--- config.mk ---
export PLATFORM = ihp-sg13g2
export DESIGN_NAME = sonar_ranger
export DESIGN_NICKNAME = d
export VERILOG_FILES = /design/src/rtl/sonar_ranger.sv
export SDC_FILE = /design/constraint.sdc
export NUM_CORES = 1
export LEC_CHECK = 0
export BUFFER_PORTS_ARGS = -buffer_cell sg13g2_buf_2
export CAP_MARGIN = 25
export CORE_AREA = 18 18 236 239
export DETAILED_ROUTE_END_ITERATION = 6
export DIE_AREA = 0 0 254 257
export PLACE_DENSITY_LB_ADDON = 0.12
export SLEW_MARGIN = 20
export SYNTH_ARGS = -nofsm -noshare
export SYNTH_HDL_FRONTEND = slang
export SYNTH_SLANG_ARGS = --single-unit
--- constraint.sdc ---
create_clock -name clk -period 4.55 [get_ports clk]
set_clock_uncertainty 0.2 [all_clocks]
set_input_delay 0.91 -clock clk [delete_from_list [all_inputs] [get_ports clk]]
set_output_delay 0.91 -clock clk [all_outputs]
set_load 0.01 [all_outputs]
--- src/rtl/sonar_ranger.sv ---
// HC-SR04 ranging controller: periodic trigger, echo pulse timing in microseconds,
// timeout flagging and a power-of-two boxcar average of the readings.
module sonar_ranger #(
  parameter int TICKS_PER_US = 40,
  parameter int TRIG_US      = 20,
  parameter int PERIOD_US    = 60000,
  parameter int WIDTH        = 12,
  parameter int LOG2_DEPTH   = 3
) (
  input  logic             clk,
  input  logic             reset,
  input  logic             enable,
  input  logic             echo,
  output logic             trig,
  output logic [WIDTH-1:0] dist_us,
  output logic             dist_valid,
  output logic             timeout,
  output logic [WIDTH-1:0] avg_us,
  output logic             avg_valid
);
  localparam int TW    = (TICKS_PER_US > 1) ? $clog2(TICKS_PER_US) : 1;
  localparam int PW    = (PERIOD_US > 1) ? $clog2(PERIOD_US) : 1;
  localparam int DEPTH = 1 << LOG2_DEPTH;
  localparam int SW    = WIDTH + LOG2_DEPTH;
  localparam logic [WIDTH-1:0] DMAX    = '1;
  localparam logic [SW-1:0]    SUM_RST = {DMAX, {LOG2_DEPTH{1'b0}}} - SW'(DEPTH) + SW'(DEPTH);

  localparam logic [2:0] IDLE      = 3'd0;
  localparam logic [2:0] TRIG      = 3'd1;
  localparam logic [2:0] WAIT_ECHO = 3'd2;
  localparam logic [2:0] MEASURE   = 3'd3;
  localparam logic [2:0] HOLDOFF   = 3'd4;

  logic [2:0]       state_q, state_d;
  logic [TW-1:0]    tick_q;
  logic [PW-1:0]    period_q, period_d;
  logic [WIDTH-1:0] pulse_q, pulse_d;
  logic             trig_q, trig_d;
  logic             echo_m_q, echo_s_q;
  logic [WIDTH-1:0] dist_q;
  logic             timeout_q, dist_valid_q;
  logic [WIDTH-1:0] avg_q;
  logic             avg_valid_q;
  logic [SW-1:0]    sum_q, sum_d;
  logic [WIDTH-1:0] mem_q [DEPTH];
  logic [LOG2_DEPTH-1:0] wp_q;

  logic             us_tick, period_end, emit, res_to, restart;
  logic [WIDTH-1:0] res_dist;

  assign us_tick    = (tick_q == TW'(TICKS_PER_US - 1));
  assign period_end = us_tick && (period_q == PW'(PERIOD_US - 1));

  always_comb begin
    state_d  = state_q;
    period_d = period_q;
    pulse_d  = pulse_q;
    trig_d   = trig_q;
    emit     = 1'b0;
    res_dist = DMAX;
    res_to   = 1'b0;
    restart  = 1'b0;
    if (us_tick && state_q != IDLE) period_d = period_q + 1'b1;
    case (state_q)
      IDLE: begin
        trig_d = 1'b0;
        if (enable && us_tick) begin
          state_d  = TRIG;
          period_d = '0;
          trig_d   = 1'b1;
        end
      end
      TRIG: begin
        if (us_tick && period_q == PW'(TRIG_US - 1)) begin
          state_d = WAIT_ECHO;
          trig_d  = 1'b0;
        end
      end
      WAIT_ECHO: begin
        if (period_end) begin
          emit    = 1'b1;
          res_to  = 1'b1;
          restart = 1'b1;
        end else if (echo_s_q) begin
          state_d = MEASURE;
          pulse_d = '0;
        end
      end
      MEASURE: begin
        // A normal echo end wins over a coincident period end.
        if (!echo_s_q) begin
          emit     = 1'b1;
          res_dist = pulse_q;
          if (period_end) restart = 1'b1;
          else            state_d = HOLDOFF;
        end else if (period_end) begin
          emit    = 1'b1;
          res_to  = 1'b1;
          restart = 1'b1;
        end else if (us_tick && pulse_q != DMAX) begin
          pulse_d = pulse_q + 1'b1;
        end
      end
      HOLDOFF: begin
        if (period_end) restart = 1'b1;
      end
      default: state_d = IDLE;
    endcase
    if (restart) begin
      period_d = '0;
      if (enable) begin
        state_d = TRIG;
        trig_d  = 1'b1;
      end else begin
        state_d = IDLE;
      end
    end
  end

  always_ff @(posedge clk or posedge reset) begin
    if (reset) begin
      state_q      <= IDLE;
      tick_q       <= '0;
      period_q     <= '0;
      pulse_q      <= '0;
      trig_q       <= 1'b0;
      echo_m_q     <= 1'b0;
      echo_s_q     <= 1'b0;
      dist_q       <= DMAX;
      timeout_q    <= 1'b0;
      dist_valid_q <= 1'b0;
    end else begin
      tick_q       <= us_tick ? '0 : tick_q + 1'b1;
      echo_m_q     <= echo;
      echo_s_q     <= echo_m_q;
      state_q      <= state_d;
      period_q     <= period_d;
      pulse_q      <= pulse_d;
      trig_q       <= trig_d;
      dist_valid_q <= emit;
      if (emit) begin
        dist_q    <= res_dist;
        timeout_q <= res_to;
      end
    end
  end

  // New sum is used for both the stored sum and the average so avg follows by one clk.
  assign sum_d = sum_q - SW'(mem_q[wp_q]) + SW'(dist_q);

  always_ff @(posedge clk or posedge reset) begin
    if (reset) begin
      for (int i = 0; i < DEPTH; i++) mem_q[i] <= DMAX;
      wp_q        <= '0;
      sum_q       <= SUM_RST;
      avg_q       <= DMAX;
      avg_valid_q <= 1'b0;
    end else begin
      avg_valid_q <= dist_valid_q;
      if (dist_valid_q) begin
        mem_q[wp_q] <= dist_q;
        wp_q        <= wp_q + 1'b1;
        sum_q       <= sum_d;
        avg_q       <= sum_d[SW-1:LOG2_DEPTH];
      end
    end
  end

  assign trig       = trig_q;
  assign dist_us    = dist_q;
  assign dist_valid = dist_valid_q;
  assign timeout    = timeout_q;
  assign avg_us     = avg_q;
  assign avg_valid  = avg_valid_q;
endmodule
# After elaboration in Yosys (flattened, before gate mapping)

Cells that the tools add are included.

Register bits: 181

Add/sub/neg operators: 6
Magnitude comparators: 2
Equality and inequality tests: 20
Mux-type cells: 39
Bitwise operators: 1
Reductions and logical operators: 12

Operators with widths:

| cell                                            | count |
|---|---|
| 2-to-1 mux 12 bit                               | 10 |
| bitwise mux 96 bit                              | 1 |
| 2-to-1 mux 16 bit                               | 4 |
| binary-select mux 12 bit (select 3 bit)         | 1 |
| demux 12 bit (select 3 bit)                     | 1 |
| one-hot mux 12 bit (2 select lines)             | 1 |
| 2-to-1 mux 3 bit                                | 7 |
| inequality test 3 bit (second input constant)   | 6 |
| adder 16 x 1 -> 16 bit (second input constant)  | 1 |
| == test 16 bit (second input constant)          | 1 |
| == test 16 x 5 -> 1 bit (second input constant) | 1 |
| adder 15 x 12 -> 15 bit                         | 1 |
| one-hot mux 3 bit (5 select lines)              | 1 |
| subtractor 15 x 12 -> 15 bit                    | 1 |
| adder 12 x 1 -> 12 bit (second input constant)  | 1 |
| inequality test 12 bit (second input constant)  | 1 |
| inequality test 2 bit (second input constant)   | 6 |
| 2-to-1 mux 1 bit                                | 9 |
| AND reduction 7 bit                             | 1 |
| adder 6 x 1 -> 6 bit (second input constant)    | 1 |
| == test 3 x 2 -> 1 bit (second input constant)  | 2 |
| == test 6 bit (second input constant)           | 1 |
| logical AND 1 bit                               | 6 |
| 2-to-1 mux 6 bit                                | 1 |
| 12 further kinds                                | 14 |

# Logic depth before layout (Yosys ltp)

Gate-level depths: netlist of the first run.

Depth after elaboration: 6
Gate-level depth with buffers: 19
Gate-level depth less buffers: 14

# Least setup slack after synthesis of the first run

OpenSTA, ideal clock, no wires.

Path kind: reg-to-reg
Start: reg wp_q[0]
End: reg avg_q[7] (netlist: avg_us[7])
Arrival time: 2.285 ns
Required time: 4.228 ns
Slack: 1.943 ns
Cell stages (with the launch flop): 18
Cells stage by stage: dfrbpq_1 -> buf_8 -> mux4_1 -> mux2_1 -> xnor2_1 -> xor2_1 -> a221oi_1 -> buf_1 -> nor4_1 -> or4_1 -> o21ai_1 -> a22oi_1 -> buf_4 -> o21ai_1 -> a21oi_1 -> or4_1 -> xnor2_1 -> mux2_1

Longest elaborated chain between the ends: 6

Ends and longest elaborated chain:

| what                                                  | line | text |
|---|---|---|
| start: declaration                                    | 46   | `logic [LOG2_DEPTH-1:0] wp_q;` |
| start signal: assignment                              | 162  | `wp_q <= wp_q + 1'b1;` |
| inverter 3 -> 4 bit (implied by the code)             | 149  | `assign sum_d = sum_q - SW'(mem_q[wp_q]) + SW'(dist_q);` |
| binary-select mux 12 bit (select 3 bit)               | 149  |  |
| 2-to-1 mux 12 bit (implied by the code) (2 in series) | 149  |  |
| subtractor 15 x 12 -> 15 bit                          | 149  |  |
| adder 15 x 12 -> 15 bit                               | 149  |  |
| end signal: assignment                                | 164  | `avg_q <= sum_d[SW-1:LOG2_DEPTH];` |
| end: declaration                                      | 42   | `logic [WIDTH-1:0] avg_q;` |

Every way passes these cells. The select of a mux whose other input is x is not followed.
A chain may end at the register's enable or synchronous reset.

# Worst setup path in the final report of the first run

Same ends and word-level chain as after synthesis.

==> impl_metrics.tcl, run 1 <==
set metrics [dict create \
    outcome "complete, but fails checks" \
    violations "max-fanout violations" \
    r2r_setup_slack_ns 1.06 \
    dp_hpwl_mm 23.54 \
    syn_to_final_growth_pct 10.08 \
    clkTransAtPathRegs_ns 0.03 \
    rows 58 \
    first_global_vias 7109 \
    routedWlPerCell_um 30.30 \
    slew-limit-headroom_pct 72.37 \
    cts_sinks 169 \
    drive_gt1_share_pct 8.317 \
    ys_ff_latch 169 \
    via_count 6707 \
    final.period_utilization_pct 76.67 \
    hold_path_end "avg_us[11]" \
    critPathTopFamily "compound AO/OA/AOI/OAI gates" \
    reg2reg_depth 16 \
    clockRootBuffer "buf_8" \
    maxCapViolCount 0 \
    track_usage_pct 6.592 \
    gp_congestion 0.4600 \
    route.final.wire_length_mm 31.69 \
    path_class "flop to flop" \
    place_ws_ns 1.087 \
    hp-start "avg_us[11]" \
    worstPathCellList "buf_1 -> buf_1 -> mux4_1 -> mux2_1 -> xnor2_1 -> xor2_1 -> a221oi_1 -> nor4_1 -> or4_1 -> o21ai_1 -> a22oi_1 -> o21ai_1 -> a21oi_1 -> or4_1 -> xnor2_1 -> mux2_1" \
    yosysSeqAreaShare_pct 50.32 \
    h-tree-depth 5 \
    synth_largest_area_cell "dfrbpq_1" \
    regToRegEndpoint "avg_us[7]" \
    hp-class "flop to flop" \
    fin_hold_ws_ns 0.07597 \
    cpPeakStageDelay_ns 0.37 \
    max-vdd-ir-drop_mv 4.529 \
    synth_ff_type "dfrbpq_1" \
    gr-total-overflow 0 \
    hold_path_depth 1 \
    antenna_cells 0 \
    avgSynthCellArea_um2 17.03 \
    synth_area_um2 16450 \
    ant_nets 0 \
    critPathRequiredTime_ns 4.60 \
    post_cts_resized 0 \
    drtPass1Iterations 6 \
    startpoint "wp_q[0]" \
    clock.fmax_mhz 286.7 \
    maxSlewViolCount 0 \
    initialDrtViolationCount 229 \
    die_h_um 257 \
    initial_core_util_pct 34.52 \
    core_um2 47670 \
    synth_top_cell_area_share_pct 50.32 \
    post-cts-setup-buffers 0 \
    synth_area_leaders "dfrbpq_1 50%, mux2_1 7.9%, o21ai_1 6.4%" \
    p_leak_nw 1936 \
    postSynthCellCount 966 \
    port_buffers 31 \
    antenna_found_initial 0 \
    grt_pass1_wl_mm 49.29 \
    setup_violations 0 \
    place_area_um2 16540 \
    clkLatencyLatePin_ns 0.37 \
    min_period_ns 3.488 \
    die_area_um2 65280 \
    nets 1043 \
    syn_nets 970 \
    worstMarginPinSlew_ns 0.6927 \
    yosysWarnings 1 \
    cts_tree "done" \
    die_width_um 254 \
    cp_slowest_cell "a221oi_1" \
    ioPinCount 32 \
    startpoint_type "flop" \
    critPathBufInv 2 \
    p_per_area_nw_per_um2 197.5 \
    drv_fanout 1 \
    drc 0 \
    setup_tns_ns 0 \
    end_kind "flop" \
    grt_max_degree 17 \
    num_tap_cells 0 \
    hold_viol 0 \
    setup_slack_ns 1.062 \
    cts_made_buffers 49 \
    fin_area_um2 18110 \
    crit_arrival_ns 3.54 \
    path_max_fanout 6 \
    timing.rr.start "wp_q[0]" \
    rsz0062_at_grt "no" \
    synth_cell_types 35 \
    vias_per_cell 6.412 \
    ctsLongestPathBuffers 3 \
]
## synthesized netlist by cell type (2+ instances only)
master / count
dfrbpq_1: 169
nand2_1: 117
o21ai_1: 116
nor2_1: 77
buf_1: 75
mux2_1: 72
xnor2_1: 55
inv_1: 49
a21oi_1: 30
nand3_1: 29
nand2b_1: 28
nor3_1: 18
xor2_1: 18
nor4_1: 13
a21o_1: 12
or2_1: 12
nor2b_1: 11
a22oi_1: 9
and2_1: 8
mux4_1: 8
nand4_1: 6
or4_1: 6
a221oi_1: 4
buf_8: 4
and3_1: 3
and4_1: 3
buf_2: 2
buf_4: 2
nand3b_1: 2
nor2_2: 2
nor3_2: 2
## kinds of logic (layout without fill, tap and decap cells)
group	Yosys count	after routing	share of synthesized area [%]
buf+inv	133	213	6.065
compound gates	171	171	9.922
flops	169	169	50.32
xor+xnor	73	73	6.440
simple gates	340	340	17.47
mux	80	80	9.792
## stage by stage
step	cells	utilization [%]	total power (W)
2_1_floorplan	966	-	0.002052
3_3_place_gp	987	34.70	0.002052
3_5_place_dp	987	34.70	0.002051
4_1_cts	1046	38.00	0.003601
5_1_grt	1046	38.00	0.003671
6_report	1046	38.00	0.003578
## cells in the final DEF (no fill, tap or decap), drive strengths merged, types with 8 or more instances in the layout
cell type	synthesis	layout
dfrbpq	169	169
buf	84	154
nand2	117	117
o21ai	116	116
nor2	79	79
mux2	72	72
inv	49	58
xnor2	55	55
a21oi	30	30
nand3	29	29
nand2b	29	29
nor3	20	20
xor2	18	18
nor4	14	14
or2	12	12
a21o	12	12
nor2b	11	11
a22oi	9	9
and2	8	8
mux4	8	8
## routing by layer
metal	GRT usage [%]	wire length, um
Metal2	15.40	15860
Metal3	11.37	15460
Metal4	0.02700	369
Metal5	0	0
## layout make-up
type                            instances  area [um^2]
Timing Repair Buffer                  106        836.4
Clock inverter                          9        48.99
Inverter                               49        266.7
Sequential cell                       169         8279
Multi-Input combinational cell        664         7178
Clock buffer                           49         1504
Fill cell                            3030        29560
## report_power, final
part	switching [W]	internal, W
combinational	0.0000221	0.00000512
clock	0.000494	0.00105
sequential	0.000000342	0.00201
## what timing repair did
item	CTS	global route
endpoints found under the setup margin	0	0
endpoints found under the hold margin	1	0
hold buffers	1	0
## how the worst max path moves through the flow
| stage | end | slack, ns | depth (start not counted) |
|---|---|---|---|
| floorplan | avg_us[0] | 0.36 | 1 |
| global placement | avg_us[7] | 1.15 | 16 |
| detailed placement | avg_us[7] | 1.09 | 16 |
| CTS | avg_us[9] | 1.06 | 16 |
| global route | avg_us[9] | 0.76 | 16 |
| finish | avg_us[7] | 1.06 | 16 |
## worst reg2reg max path, stage delays in order, from the launching register on
cell and delay (ns):
dfrbpq_1 0.20, buf_1 0.16, buf_1 0.20, mux4_1 0.28
mux2_1 0.17, xnor2_1 0.14, xor2_1 0.13, a221oi_1 0.37
nor4_1 0.13, or4_1 0.24, o21ai_1 0.20, a22oi_1 0.24
o21ai_1 0.17, a21oi_1 0.10, or4_1 0.22, xnor2_1 0.10
mux2_1 0.12
## registers in the layout, indices dropped and copies added, names as in the netlist
register    flops
avg_valid       1
trig            1
timeout         1
period_q       16
pulse_q        12
avg_us         12
dist_us        12
wp_q            3
state_q         3
sum_q           3
tick_q          6
echo_s_q        1
dist_valid      1
mem_q          96
echo_m_q        1
No activity file was read; power rests on OpenSTA's default activity.
==> run 2, diff against run 1 <==
- clock period: 4.55 -> 3.5 ns (I/O delays scaled with it)
==> run 2 against run 1 <==
The run still ends with max-fanout violations unresolved; flip-flop and latch count is the same; power is 30% higher; utilization increased by 0.18 points; sequential share of layout area down 0.21 points; via count increased by 0.31%; first-iteration DRC count increased by 37%; setup slack worse by 0.83 ns; die area is the same; critical endpoint unchanged; largest cell class unchanged.
==> impl_metrics.tcl, run 2 (synthesis gave the netlist of run 1 again) <==
set metrics [dict create \
    max-vdd-ir-drop_mv 4.719 \
    drtPass1Iterations 4 \
    grt_pass1_wl_mm 49.68 \
    via_count 6728 \
    syn_to_final_growth_pct 10.59 \
    place_area_um2 16590 \
    post_cts_resized 0 \
    die_width_um 254 \
    critPathRequiredTime_ns 3.56 \
    fin_cells 1056 \
    largest_reg_flops 96 \
    finalPower_w 0.004664 \
    antenna_cells 0 \
    core_um2 47670 \
    largest_register "mem_q" \
    routedWlPerCell_um 30.21 \
    p_seq_share_pct 55.9 \
    ctsLongestPathBuffers 3 \
    drv_fanout 1 \
    startpoint_type "flop" \
    path_class "flop to flop" \
    power_frac_comb_pct 0.7 \
    clkTransAtPathRegs_ns 0.03 \
    most-common-layout-cells "169 x dfrbpq_1, 117 x nand2_1, 116 x o21ai_1, 81 x buf_1, 77 x nor2_1" \
    dr_wl_metal4_um 168 \
    crit_arrival_ns 3.32 \
    drc 0 \
    p_sw_w 0.0006852 \
    final_common_cell "dfrbpq_1" \
    cts_made_buffers 49 \
    p_int_w 0.003977 \
    nets 1053 \
    grt_max_degree 17 \
    slew-limit-headroom_pct 71.89 \
    gp_congestion 0.4601 \
    violations "max-fanout violations" \
    ant_nets 0 \
    maxCapViolCount 0 \
    top_regs "mem_q: 96 flops, period_q: 16 flops" \
    p_leak_nw 1932 \
    p_sw_share_pct 14.69 \
    gr-total-overflow 0 \
    min_period_ns 3.265 \
    dp_hpwl_mm 23.88 \
    final.period_utilization_pct 93.29 \
    p_per_area_nw_per_um2 256.3 \
    worstMarginPinSlew_ns 0.7047 \
    clkPwrFrac_pct 43.4 \
    ioPinCount 32 \
    initialDrtViolationCount 314 \
    route.final.wire_length_mm 31.90 \
    port_buffers 31 \
    antenna_found_initial 0 \
    route.metal3.wl_mm 15.58 \
    hp-class "flop to flop" \
    rows 58 \
    clock.fmax_mhz 306.3 \
    vias_per_cell 6.371 \
    clockRootBuffer "buf_8" \
    initial_core_util_pct 34.52 \
    cts_tree "done" \
    placed_cells 993 \
    die_h_um 257 \
    h-tree-depth 5 \
    fin_hold_ws_ns 0.07493 \
    end_kind "flop" \
    path_max_fanout 6 \
    drt-metal2-wl_mm 16.16 \
    first_global_vias 7160 \
    die_area_um2 65280 \
    track_usage_pct 6.658 \
    cts_sinks 169 \
    maxSlewViolCount 0 \
    clkLatencyLatePin_ns 0.37 \
    num_tap_cells 0 \
    setup_violations 0 \
    fin_area_um2 18200 \
    drive_gt1_share_pct 8.523 \
    outcome "complete, but fails checks" \
    hold_viol 0 \
]
run 2: repair_timing:
| action | CTS | global route |
|---|---|---|
| hold endpoints to repair | 1 | 0 |
| setup buffers | 0 | 4 |
| endpoints found under the setup margin | 0 | 6 |
| hold buffers | 1 | 0 |
run 2: per-stage QoR:
| stage | TNS (ns) | util [%] | worst slack, ns |
|---|---|---|---|
| final | 0 | 38.17 | 0.2349 |
| after floorplan | 0 | - | 0.8927 |
| after CTS | 0 | 38.09 | 0.03933 |
| after global routing | -0.02138 | 38.17 | -0.01361 |
| after global placement | 0 | 34.80 | 0.1739 |
| after detailed placement | 0 | 34.80 | 0.06726 |
run 2: area by class of cell:
class	instances	area [um^2]
inverters	49	268.5
fillers	3007	29470
repair buffers	116	918.1
clock inverters	9	48.99
flip-flops and latches	169	8279
clock buffers	49	1504
multi-input cells	664	7178
run 2: power groups by stage:
| stage | clock [W] | combinational [W] | sequential [W] |
|---|---|---|---|
| 2_1_floorplan | 0 | 0.0000183 | 0.00264 |
| 3_3_place_gp | 0 | 0.0000354 | 0.00263 |
| 3_5_place_dp | 0 | 0.0000351 | 0.00263 |
| 4_1_cts | 0.00204 | 0.0000360 | 0.00261 |
| 5_1_grt | 0.00213 | 0.0000396 | 0.00261 |
| 6_report | 0.00202 | 0.0000345 | 0.00261 |
run 2: worst paths after layout:
kind                               to  startpoint  slack [ns]  cells past startpoint
hold reg to reg             tick_q[0]   tick_q[0]        0.07                      1
min in group asynchronous  pulse_q[0]       reset        0.42                      2
setup / recovery            avg_us[7]     wp_q[0]        0.23                     18
hold / removal              tick_q[0]   tick_q[0]        0.07                      1
max in group asynchronous   mem_q[32]       reset        1.86                      5
setup reg to reg            avg_us[7]     wp_q[0]        0.23                     18
run 2: critical path: stages (launching register included):
cell      delay (ns)
dfrbpq_1        0.27
buf_1           0.20
buf_1           0.23
mux2_1          0.17
nor2_2          0.04
nor4_2          0.26
xnor2_1         0.20
and3_1          0.18
nor4_1          0.05
or4_1           0.24
o21ai_1         0.20
a22oi_1         0.12
buf_4           0.11
buf_1           0.08
o21ai_1         0.09
a21oi_1         0.05
or4_1           0.24
xnor2_1         0.10
mux2_1          0.12
run 2: metal layers:
metal | global-route usage (%) | share of wire [%] | vias to the layer above
Metal1 | - | - | 3552
Metal2 | 15.36 | 51 | 3132
Metal3 | 11.65 | 49 | 44
Metal4 | 0 | 0.53 | 0
Metal5 | 0 | 0 | -
